File: src/rtl/freq_mult_sched_pkg.sv
// Shared definitions for the FreqMult round-robin scheduler.
package freq_mult_sched_pkg;

  // Scheduler FSM states.
  typedef enum logic [2:0] {
    ST_IDLE,
    ST_ARB,
    ST_ADJ,
    ST_WAIT,
    ST_CAPT
  } state_e;

  // Default number of RefClk cycles to wait for a fresh FreqMult lock.
  localparam int TO_CYC_DEFAULT = 50000;

endpackage

File: src/rtl/freq_mult_sched_rr_pick.sv
// Round-robin priority picker: the first eligible client at or after rr_ptr, wrapping.
module rr_pick #(
  parameter int NREQ = 4,
  parameter int IW   = $clog2(NREQ)
) (
  input  logic [NREQ-1:0] eligible,
  input  logic [IW-1:0]   rr_ptr,
  output logic [NREQ-1:0] sel,
  output logic [IW-1:0]   idx
);

  logic          found;
  logic [IW:0]   slot_sum;
  logic [IW-1:0] slot;

  // Scan outward from rr_ptr and keep only the first eligible hit.
  always_comb begin
    // NOTE: every output gets a default first so no latch appears on the no-eligible path.
    sel      = '0;
    idx      = '0;
    found    = 1'b0;
    slot_sum = '0;
    slot     = '0;
    for (int off = 0; off < NREQ; off++) begin
      slot_sum = {1'b0, rr_ptr} + (IW+1)'(off);
      if (slot_sum >= (IW+1)'(NREQ)) slot_sum = slot_sum - (IW+1)'(NREQ);
      slot = slot_sum[IW-1:0];
      if (!found && eligible[slot]) begin
        found     = 1'b1;
        sel[slot] = 1'b1;
        idx       = slot;
      end
    end
  end

endmodule

File: src/rtl/freq_mult_sched.sv
// Shares one FreqMult between NREQ clients: grant, pulse adjust, wait for lock or timeout, ack.
module freq_mult_sched
  import freq_mult_sched_pkg::*;
#(
  parameter int NREQ   = 4,
  parameter int N_W    = 3,
  parameter int SD_W   = 16,
  parameter int TO_CYC = TO_CYC_DEFAULT
) (
  input  logic              RefClk,
  input  logic              rst,
  input  logic [NREQ-1:0]   req,
  input  logic [NREQ*N_W-1:0] req_n,
  output logic [NREQ-1:0]   grant,
  output logic [NREQ-1:0]   ack,
  output logic              err,
  output logic [SD_W-1:0]   result,
  output logic              busy,
  output logic              fm_adjust,
  output logic [N_W-1:0]    fm_n,
  input  logic              fm_done,
  input  logic [SD_W-1:0]   fm_sd
);

  localparam int IW = $clog2(NREQ);
  localparam int TW = $clog2(TO_CYC);

  state_e          state_q;
  logic [IW-1:0]   rr_ptr_q;
  logic [IW-1:0]   gidx_q;
  logic [NREQ-1:0] served_q, served_d;
  logic [TW-1:0]   tmo_q;
  logic            done_q;
  logic            to_flag_q;
  logic [NREQ-1:0] grant_q, ack_q;
  logic            err_q, adjust_q;
  logic [SD_W-1:0] result_q;
  logic [N_W-1:0]  fm_n_q;

  logic [NREQ-1:0] eligible;
  logic [NREQ-1:0] pick_sel;
  logic [IW-1:0]   pick_idx;

  // A client that was served stays blocked until it withdraws its request.
  assign eligible = req & ~served_q;

  rr_pick #(.NREQ(NREQ), .IW(IW)) u_rr_pick (
    .eligible (eligible),
    .rr_ptr   (rr_ptr_q),
    .sel      (pick_sel),
    .idx      (pick_idx)
  );

  // Served mask: set for the client being acked, cleared wherever its request is low.
  always_comb begin
    served_d = served_q;
    if (state_q == ST_CAPT) served_d = served_d | grant_q;
    served_d = served_d & req;
  end

  // Scheduler FSM with registered outputs; reset aborts any transaction without an ack.
  always_ff @(posedge RefClk) begin
    // NOTE: sequential state uses non-blocking assignments so every register sees pre-edge values.
    if (rst) begin
      state_q   <= ST_IDLE;
      rr_ptr_q  <= '0;
      gidx_q    <= '0;
      served_q  <= '0;
      tmo_q     <= '0;
      done_q    <= 1'b0;
      to_flag_q <= 1'b0;
      grant_q   <= '0;
      ack_q     <= '0;
      err_q     <= 1'b0;
      adjust_q  <= 1'b0;
      result_q  <= '0;
      fm_n_q    <= '0;
    end else begin
      done_q   <= fm_done;
      served_q <= served_d;
      ack_q    <= '0;
      err_q    <= 1'b0;
      adjust_q <= 1'b0;
      unique case (state_q)
        ST_IDLE: if (|eligible) state_q <= ST_ARB;
        ST_ARB: begin
          if (|eligible) begin
            grant_q <= pick_sel;
            gidx_q  <= pick_idx;
            fm_n_q  <= req_n[pick_idx*N_W +: N_W];
            state_q <= ST_ADJ;
          end else begin
            state_q <= ST_IDLE;
          end
        end
        ST_ADJ: begin
          adjust_q  <= 1'b1;
          tmo_q     <= '0;
          to_flag_q <= 1'b0;
          state_q   <= ST_WAIT;
        end
        ST_WAIT: begin
          tmo_q <= tmo_q + 1'b1;
          // Only a fresh lock edge counts; a level left high from before ADJ is ignored.
          if (fm_done && !done_q) begin
            state_q <= ST_CAPT;
          end else if (tmo_q == TW'(TO_CYC - 1)) begin
            to_flag_q <= 1'b1;
            state_q   <= ST_CAPT;
          end
        end
        ST_CAPT: begin
          ack_q    <= grant_q;
          err_q    <= to_flag_q;
          if (!to_flag_q) result_q <= fm_sd;
          rr_ptr_q <= (gidx_q == IW'(NREQ - 1)) ? '0 : gidx_q + 1'b1;
          grant_q  <= '0;
          state_q  <= ST_IDLE;
        end
        default: state_q <= ST_IDLE;
      endcase
    end
  end

  assign grant     = grant_q;
  assign ack       = ack_q;
  assign err       = err_q;
  assign result    = result_q;
  assign busy      = (state_q != ST_IDLE);
  assign fm_adjust = adjust_q;
  assign fm_n      = fm_n_q;

endmodule

File: config.mk
export PLATFORM = ihp-sg13g2
export DESIGN_NAME = freq_mult_sched
export DESIGN_NICKNAME = d
export VERILOG_FILES = /design/src/rtl/freq_mult_sched_pkg.sv /design/src/rtl/freq_mult_sched_rr_pick.sv /design/src/rtl/freq_mult_sched.sv
export SDC_FILE = /design/constraint.sdc
export NUM_CORES = 1
export LEC_CHECK = 0
export ABC_AREA = 0
export CORE_UTILIZATION = 55
export DETAILED_ROUTE_END_ITERATION = 8
export DONT_BUFFER_PORTS = 1
export HOLD_SLACK_MARGIN = 0.05
export PLACE_DENSITY_LB_ADDON = 0.3
export SLEW_MARGIN = 5
export SYNTH_ARGS = -nofsm -noshare
export SYNTH_HDL_FRONTEND = slang
export SYNTH_SLANG_ARGS = --single-unit
export TNS_END_PERCENT = 30
File: constraint.sdc
create_clock -name RefClk -period 3.53 [get_ports RefClk]
set_input_delay 0.353 -clock RefClk [delete_from_list [all_inputs] [get_ports RefClk]]
set_output_delay 0.353 -clock RefClk [all_outputs]
set_load 0.005 [all_outputs]
==> results of run 1 <==
==> per-layer routing <==
metal   GRT usage [%]  up-vias  part of all wire [%]
Metal4              0        2                   2.2
Metal5              0        -                 0.011
Metal3          11.79       47                    47
Metal2          17.80     1069                    51
Metal1              -     1278                     -
==> stage by stage <==
| step | setup slack (ns) | cell area (um^2) |
|---|---|---|
| after global placement | 2.051 | 5694 |
| after floorplan | 2.272 | 5728 |
| after detailed placement | 1.944 | 5694 |
| final | 2.068 | 6118 |
| after CTS | 2.049 | 6118 |
| after global routing | 1.898 | 6118 |
==> state kept, by name, indices dropped and copies added, names as in the netlist <==
signal / flops
rr_ptr_q: 2
ack: 4
fm_adjust: 1
served_q: 4
to_flag_q: 1
grant: 4
result: 16
state_q: 3
err: 1
fm_n: 3
gidx_q: 2
done_q: 1
tmo_q: 16
==> how the worst min path moves through the flow <==
stage | from | to | slack (ns) | depth (start not counted)
3_3_place_gp | served_q[1] | served_q[1] | 0.28 | 2
3_5_place_dp | served_q[1] | served_q[1] | 0.29 | 2
4_1_cts | rst | result[9] | 0.08 | 1
6_report | rst | result[9] | 0.08 | 1
5_1_grt | rst | result[9] | 0.06 | 1
2_1_floorplan | served_q[1] | served_q[1] | 0.26 | 2
==> cell type report <==
type | instances | area, um^2 | area share [%]
tie | 58 | 420.9 | 6.880
multi-input combinational | 240 | 2264 | 37.01
sequential | 58 | 2841 | 46.44
clock inverter | 6 | 32.66 | 0.5338
timing repair buffer | 14 | 101.6 | 1.661
inverter | 12 | 65.32 | 1.068
clock buffer | 17 | 391.9 | 6.406
==> cells in the final DEF, fill, tap and decap left out, types with 9 or more instances in the layout <==
| cell type | count |
|---|---|
| nand2_1 | 51 |
| nand2b_1 | 14 |
| nor2b_1 | 9 |
| nand3_1 | 10 |
| nor3_1 | 15 |
| inv_1 | 18 |
| tiehi | 58 |
| nor2_1 | 30 |
| dfrbpq_1 | 58 |
| a21o_1 | 9 |
| o21ai_1 | 12 |
| buf_1 | 14 |
| buf_8 | 16 |
| a21oi_1 | 50 |
==> synth_stat cells, drive strengths merged <==
master and number:
nor2 30, nand3b 2, nor4 5, a22oi 6, buf 18, or3 3, mux4 3, a21o 9
inv 12, dfrbpq 58, nand3 10, xnor2 2, a221oi 3, nand2 51, a21oi 50, o21ai 12
nor2b 9, nor3 16, nand4 6, and4 1, mux2 1, tiehi 1, nand2b 14, and2 6
or4 1
==> power groups by stage <==
stage	clock (mW)	combinational (mW)	sequential, mW
after floorplan	0	0.0638	0.921
after global placement	0	0.0686	0.923
after detailed placement	0	0.0715	0.924
after CTS	0.545	0.0717	0.915
after global routing	0.574	0.0815	0.916
final	0.532	0.0729	0.915
==> cell families (layout without fill, tap and decap cells) <==
| kind of cell | after synthesis | after routing | share of synthesized area (%) |
|---|---|---|---|
| multiplexers | 4 | 4 | 2.492 |
| AND/OR/NAND/NOR | 154 | 154 | 24.79 |
| flip-flops | 58 | 58 | 53.47 |
| other | 1 | 58 | 0.1366 |
| XOR/XNOR | 2 | 2 | 0.5463 |
| buffers and inverters | 30 | 49 | 3.790 |
| AO/OA/AOI/OAI | 80 | 80 | 14.78 |
==> implementation parameters, run 1 <==
Parameter                              Value

Status
  Status    complete, but fails checks
  Violated checks    fanout limit

Timing
  Relative slew slack    a little over four fifths
  Hold violation count in the final report    0
  Setup TNS after final layout    0 ns
  Max Fclk    between 0.6 and 0.7 GHz
  Final critical-path required period    1.462 ns
  Worst Hold Slack    around 0.079 ns
  Unrepaired setup endpoints after global routing    false
  Largest clock skew in the final design    roughly 0.0052 ns
  Total count of max-transition violations in the final report    0
  Final count of negative-setup-slack endpoints    0
  Max-fanout violation count    1
  Pin slew with the least headroom to its limit    between 0.3 and 0.4 ns
  Post-route clock period utilization    slightly above 40%

Power and ir drop
  PwrDens    248.4 mW/mm^2
  Cell-internal power    approximately 1.3 mW
  IR drop worst, VDD    about 0.0028 V
  Net switching share of the total power    around 16%
  Final Total Pwr    about 1.5 mW
  Reg power frac    between 60% and 70%
  Portion of total power attributed to the clock network    35.0%
  Combinational cell fraction of total power    ~4.8%
  Standby leakage power    224.7 nW
  Net switching power of the design    around 0.24 mW

Clock network
  Post-cts sizing count    0
  Total CTS buffers    17
  Post CTS Setup Buffer Count    0
  Clock-pin slew on the worst setup and hold paths    0.03 ns
  CTS tree    built
  Number of buffers added to fix hold violations after cts    0
  Sinks on Clock Net    just under 60
  Clock Latency Late Sink    roughly 0.33 ns
  Total number of H-tree levels    4
  Buffer depth of the longest clock path    2
  Root Buffer Master    buf_4

Place
  Number of cells after detailed placement    382
  Detailed-placement wirelength estimate    6822 um
  Total of buffers placed on input and output ports    0
  Routability-driven placement congestion ratio    0.5228

Final layout
  Ant diodes    0
  Fillcell total    between 400 and 500
  Post-route core utilization    approximately two thirds
  Final cell count without fillers    a little over 400
  Number of nets in the finished design    ~440
  P&R area growth vs syn    15.12%
  Share of post-route cells with drive strength above 1    under 10%

Global route
  Maximum number of pins on one net before global-route repair    55
  Remaining Overflow, GRT    0
  GRT Overall Usage    under 10%
  First-pass GRT wire length    between 10,000 and 15,000 um
  Initial antenna violation count    0
  Number of global-route vias before repair    roughly 2,400

Setup path
  Worst EP arrival    around 1.7 ns
  Chain of cells forming the critical path    inv_1, nor3_1, nand2_1, buf_1, buf_1, nand2_1, a21oi_1
  Peak fanout along the critical path    7
  Total number of cells along the worst setup path    7
  Class of the most critical setup path    flop to flop
  Endpoint of the worst register-to-register path    result[13]
  CP required    roughly 3.7 ns
  R2R Setup Slk    ~2.1 ns
  CP Capture Point    result[13]
  Setup crit start kind    flop
  Element type at the critical path end    flop
  Largest stage delay, worst path    0.32 ns
  Standard cell with the maximum stage delay on the critical path    nor3_1
  Reg-to-Reg Start    state_q[2]
  Cell family contributing the most delay on the critical path    simple AND/OR/NAND/NOR gates
  Startpoint of the most critical setup path    state_q[2]
  Worst path bufs/invs    3
  Number of cells on the worst reg-to-reg path    7

Synthesis
  Seq cells post-synth    58
  Number of distinct standard cells referenced by the synthesized netlist    28
  Sequential element share of the synthesized area    between 50% and 60%
  Netlist area before placement    0.005314 mm^2
  Avg Synthesized Cell Area    16.15 um^2
  Largest area contributor in the synthesized netlist    dfrbpq_1
  Post-synthesis cell count    around 330
  Leading post-synthesis cells by cell area    dfrbpq_1, a21oi_1, nand2_1, nor2_1, nor3_1
  Count of warnings emitted by yosys    1
  Synth top area share    roughly 53%

Floorplanning
  Total number of tap cells    0
  Initial Utilization    57.43%
  Die height    approximately 130 um
  Std-Cell Rows    25
  I/O pin cnt    65
  Total Die Area    between 0.015 and 0.02 mm^2
  Horizontal die dimension    approximately 130 um
  Area of the core    roughly 0.0093 mm^2

Drt
  Via density per instance    roughly 6
  Detailed-route DRC error count    0
  Routed wire length per instance    ~22 um
  Final Routed Wirelength    8944 um
  Routed via count    between 2,000 and 2,500
  Routed length on Metal3    ~4200 um
  First-pass iteration count of the detailed router    4
  Post-DRT Antenna Nets    0
  Wire length the detailed router placed on Metal2    ~4600 um
  Metal4 wire length    about 200 um
  Detailed router's first-iteration violation count    about 190

Flow run
  Max Cap Violations    0

Worst hold path
  Class of the most critical hold timing path    input pin to flop
No activity file was read; power rests on OpenSTA's default activity.
==> run 2, diff against run 1 <==
--- a/config.mk
+++ b/config.mk
@@ -5,7 +5,7 @@
 export SDC_FILE = /design/constraint.sdc
 export NUM_CORES = 1
 export LEC_CHECK = 0
-export ABC_AREA = 0
+export ABC_AREA = 1
 export CORE_UTILIZATION = 55
 export DETAILED_ROUTE_END_ITERATION = 8
 export DONT_BUFFER_PORTS = 1
==> constraint.sdc (replaced) <==
create_clock -name RefClk -period 1.3 [get_ports RefClk]
set_input_delay 0.13 -clock RefClk [delete_from_list [all_inputs] [get_ports RefClk]]
set_output_delay 0.13 -clock RefClk [all_outputs]
set_load 0.005 [all_outputs]
==> run 2 against run 1 <==
The flow finishes with violations (fanout limit, setup timing). Clock skew shrank 0.0012 ns. Combinational power increased to 4.9 times the previous value. Power rose to 2.9 times the previous value. Synthesized area is 4.8% higher. Cell count is 30% higher. Non-clock buffer count rose by 58. First-iteration DRC count grew 29%. Via count rose by 22%. Worst setup slack lost 2.1 ns.
==> implementation parameters, run 2 <==
Parameter                              Value

Clock network
  Total number of H-tree levels    4 (unchanged)
  Sinks on Clock Net    58 (unchanged)
  Clock Latency Late Sink    0.33 ns (about the same)
  Root Buffer Master    buf_4
  CTS tree    built
  Buffer depth of the longest clock path    2 (unchanged)
  Clock-pin slew on the worst setup and hold paths    0.03 ns (about the same)
  Total CTS buffers    17 (unchanged)

Drt
  Routed wire length per instance    21.20 um (-4.0%)
  Detailed router's first-iteration violation count    247 (+29%)
  Metal4 wire length    460 um (+140%)
  Post-DRT Antenna Nets    0 (unchanged)
  Routed length on Metal3    4850 um (+16%)
  Routed via count    2,913 (+22%)
  First-pass iteration count of the detailed router    5 (+1)
  Wire length the detailed router placed on Metal2    5852 um (+28%)
  Via density per instance    5.517 (-6.7%)
  Detailed-route DRC error count    0 (unchanged)
  Final Routed Wirelength    11,190 um (+25%)

Setup path
  Endpoint of the worst register-to-register path    fm_n[2]
  Reg-to-Reg Start    served_q[1]
  Worst EP arrival    1.55 ns (-0.12 ns)
  Setup crit start kind    flop
  R2R Setup Slk    -0.04 ns (-2.11 ns)
  Peak fanout along the critical path    3 (-4)
  CP required    1.51 ns (-2.23 ns)
  Standard cell with the maximum stage delay on the critical path    dfrbpq_1
  Most used cell, CP    nand2_1
  Class of the most critical setup path    flop to flop
  Largest stage delay, worst path    0.18 ns (-0.14 ns)
  Chain of cells forming the critical path    inv_1, nand2_1, inv_1, nand2_1, nand2_1, nor2_1, nor2_2, nand2_2, o21ai_1, nor2_2, buf_1, nand3_1, nand2_1, nor2b_1, nor2_1
  Element type at the critical path end    flop
  Number of cells on the worst reg-to-reg path    15 (+8)

Synthesis
  Seq cells post-synth    58 (unchanged)
  Netlist area before placement    0.005572 mm^2 (+4.8%)
  Avg Synthesized Cell Area    14.25 um^2 (-12%)
  Sequential element share of the synthesized area    50.99% (-2.5 points)
  Largest area contributor in the synthesized netlist    dfrbpq_1
  Number of distinct standard cells referenced by the synthesized netlist    25 (-11%)
  Top cell types by occurrence after synthesis    nand2_1, dfrbpq_1, inv_1, a21oi_1, o21ai_1
  Synth top area share    50.99% (-2.5 points)
  Count of warnings emitted by yosys    1 (unchanged)
  Post-synthesis cell count    391 (+19%)
  Commonest register cell after synthesis    dfrbpq_1
  Leading post-synthesis cells by cell area    dfrbpq_1, nand2_1, a21oi_1, o21ai_1, inv_1
  Most frequent cell after synthesis    nand2_1

Power and ir drop
  Net switching power of the design    0.7580 mW (+220%)
  Reg power frac    57.9% (-2.3 points)
  Cell-internal power    3.578 mW (+180%)
  PwrDens    605.1 mW/mm^2 (+140%)
  Net switching share of the total power    17.48% (+1.8 points)
  IR drop worst, VDD    0.008473 V (+210%)
  Portion of total power attributed to the clock network    33.8% (-1.2 points)
  Standby leakage power    210.2 nW (-6.5%)
  Combinational cell fraction of total power    8.3% (+3.5 points)

Worst hold path
  Hold Path Origin    rst
  Class of the most critical hold timing path    input pin to flop
  Endpoint with the worst hold slack    ack[2]
  Number of instances on the worst hold path    3 (+2)

Flow run
  Max Cap Violations    0 (unchanged)

Final layout
  Share of post-route cells with drive strength above 1    10.04% (+5.3 points)
  Most common cell after layout, fill and taps aside    inv_1
  Number of nets in the finished design    559 (+28%)
  P&R area growth vs syn    28.62%
  Top library cells by usage in the layout, fill and taps aside    inv_1, nand2_1, tiehi
  Ant diodes    0 (unchanged)
  Area of all placed cells without fillers    0.007167 mm^2 (+17%)
  Final cell count without fillers    528 (+30%)

Floorplanning
  Total Die Area    0.01840 mm^2 (+3.6%)
  Total number of tap cells    0 (unchanged)
  Initial Utilization    56.51% (-0.92 points)
  I/O pin cnt    65 (unchanged)
  Area of the core    0.009859 mm^2 (+6.5%)
  Std-Cell Rows    26 (+4.0%)
  Horizontal die dimension    135.7 um (+1.8%)
  Die height    135.7 um (+1.8%)

Place
  Routability-driven placement congestion ratio    0.4642 (-11%)
  Detailed-placement wirelength estimate    7997 um (+17%)
  Standard cell area after detailed placement    0.006165 mm^2 (+8.3%)
  Total of buffers placed on input and output ports    0 (unchanged)
  Worst setup slack after placement    -0.06825 ns (-2.013 ns)
  Number of cells after detailed placement    470 (+23%)

Timing
  Post-route clock period utilization    103.3% (+62 points)
  Largest clock skew in the final design    0.004010 ns (-0.001202 ns)
  Max-fanout violation count    2 (+1)
  Unrepaired setup endpoints after global routing    true
  Worst Hold Slack    0.07096 ns (-0.007952 ns)
  Final critical-path setup slack    -0.04300 ns (-2.111 ns)
  Relative slew slack    82.82% (-1.9 points)
  Hold violation count in the final report    0 (unchanged)
  Total count of max-transition violations in the final report    0 (unchanged)
  Final critical-path required period    1.343 ns (-0.1191 ns)
  Pin slew with the least headroom to its limit    0.4307 ns (+0.04863 ns)
  Max Fclk    0.7446 GHz (+8.9%)
  Final count of negative-setup-slack endpoints    6 (+6)

Global route
  Initial antenna violation count    0 (unchanged)
  Maximum number of pins on one net before global-route repair    25 (-55%)
  GRT Overall Usage    8.389% (+1.2 points)
  Number of global-route vias before repair    2,840 (+21%)
  First-pass GRT wire length    17,340 um (+20%)
  Remaining Overflow, GRT    0 (unchanged)

Status
  Status    complete, but fails checks
  Violated checks    fanout limit, setup timing
run 2: layout make-up:
class	instances	area [um^2]
Clock buffer	17	391.9
Timing Repair Buffer	72	814.7
Fill cell	460	2693
Tie cell	58	420.9
Multi-Input combinational cell	259	2342
Clock inverter	6	32.66
Sequential cell	58	2845
Inverter	58	319.3
run 2: routing by layer:
layer / part of all wire (%) / up-vias / global-route usage (%)
Metal1: - / 1534 / -
Metal2: 52 / 1279 / 21.76
Metal3: 43 / 94 / 12.83
Metal4: 4.1 / 6 / 0
Metal5: 0.26 / - / 0
run 2: how the worst max path moves through the flow:
stage           startpoint  depth (start not counted)        end  slack, ns
5_1_grt        served_q[1]                         15    fm_n[0]      -0.18
6_report       served_q[1]                         15    fm_n[2]      -0.04
3_5_place_dp   rr_ptr_q[0]                         14    fm_n[2]      -0.07
4_1_cts        rr_ptr_q[0]                         12    fm_n[2]      -0.01
3_3_place_gp   rr_ptr_q[0]                         14   grant[3]       0.02
2_1_floorplan     tmo_q[1]                         11  tmo_q[15]      -0.08
run 2: stage by stage:
stage	setup TNS [ns]	util (%)	total power, mW
after floorplan	-0.1190	-	2.729
after global placement	0	62.53	2.796
after detailed placement	-0.2602	62.53	2.805
after CTS	-0.01317	70.98	4.317
after global routing	-1.590	72.69	4.486
final	-0.1612	72.69	4.337
run 2: cell families (layout without fill, tap and decap cells):
kind of cell,after synthesis,count (layout),share of synthesized area (%)
AOI/OAI and AO/OA,87,87,14.65
xor gates and xnor gates,2,2,0.5210
buffers and inverters,73,153,7.718
DFF,58,58,50.99
other,1,58,0.1303
and+or+nand+nor,170,170,25.99
run 2: power by group through the flow:
stage	Sequential [mW]	Clock, mW	Combinational (mW)
floorplan	2.52	0	0.205
global placement	2.53	0	0.262
detailed placement	2.54	0	0.269
CTS	2.51	1.48	0.320
global route	2.52	1.57	0.401
finish	2.51	1.46	0.360
run 2: critical path: cells and delay by family, from the launching register on:
| family | cells | cell delay, ns |
|---|---|---|
| flip-flops | 1 | 0.18 |
| AND/OR/NAND/NOR | 11 | 0.75 |
| AO/OA/AOI/OAI | 1 | 0.09 |
| buffers and inverters | 3 | 0.19 |
run 2: timing repair:
item	4_1_cts	5_1_grt
hold buffers	21	5
setup buffers	3	6
pin swaps	1	10
gates resized for setup	9	12
hold endpoints to repair	42	20
setup endpoints to repair	5	14
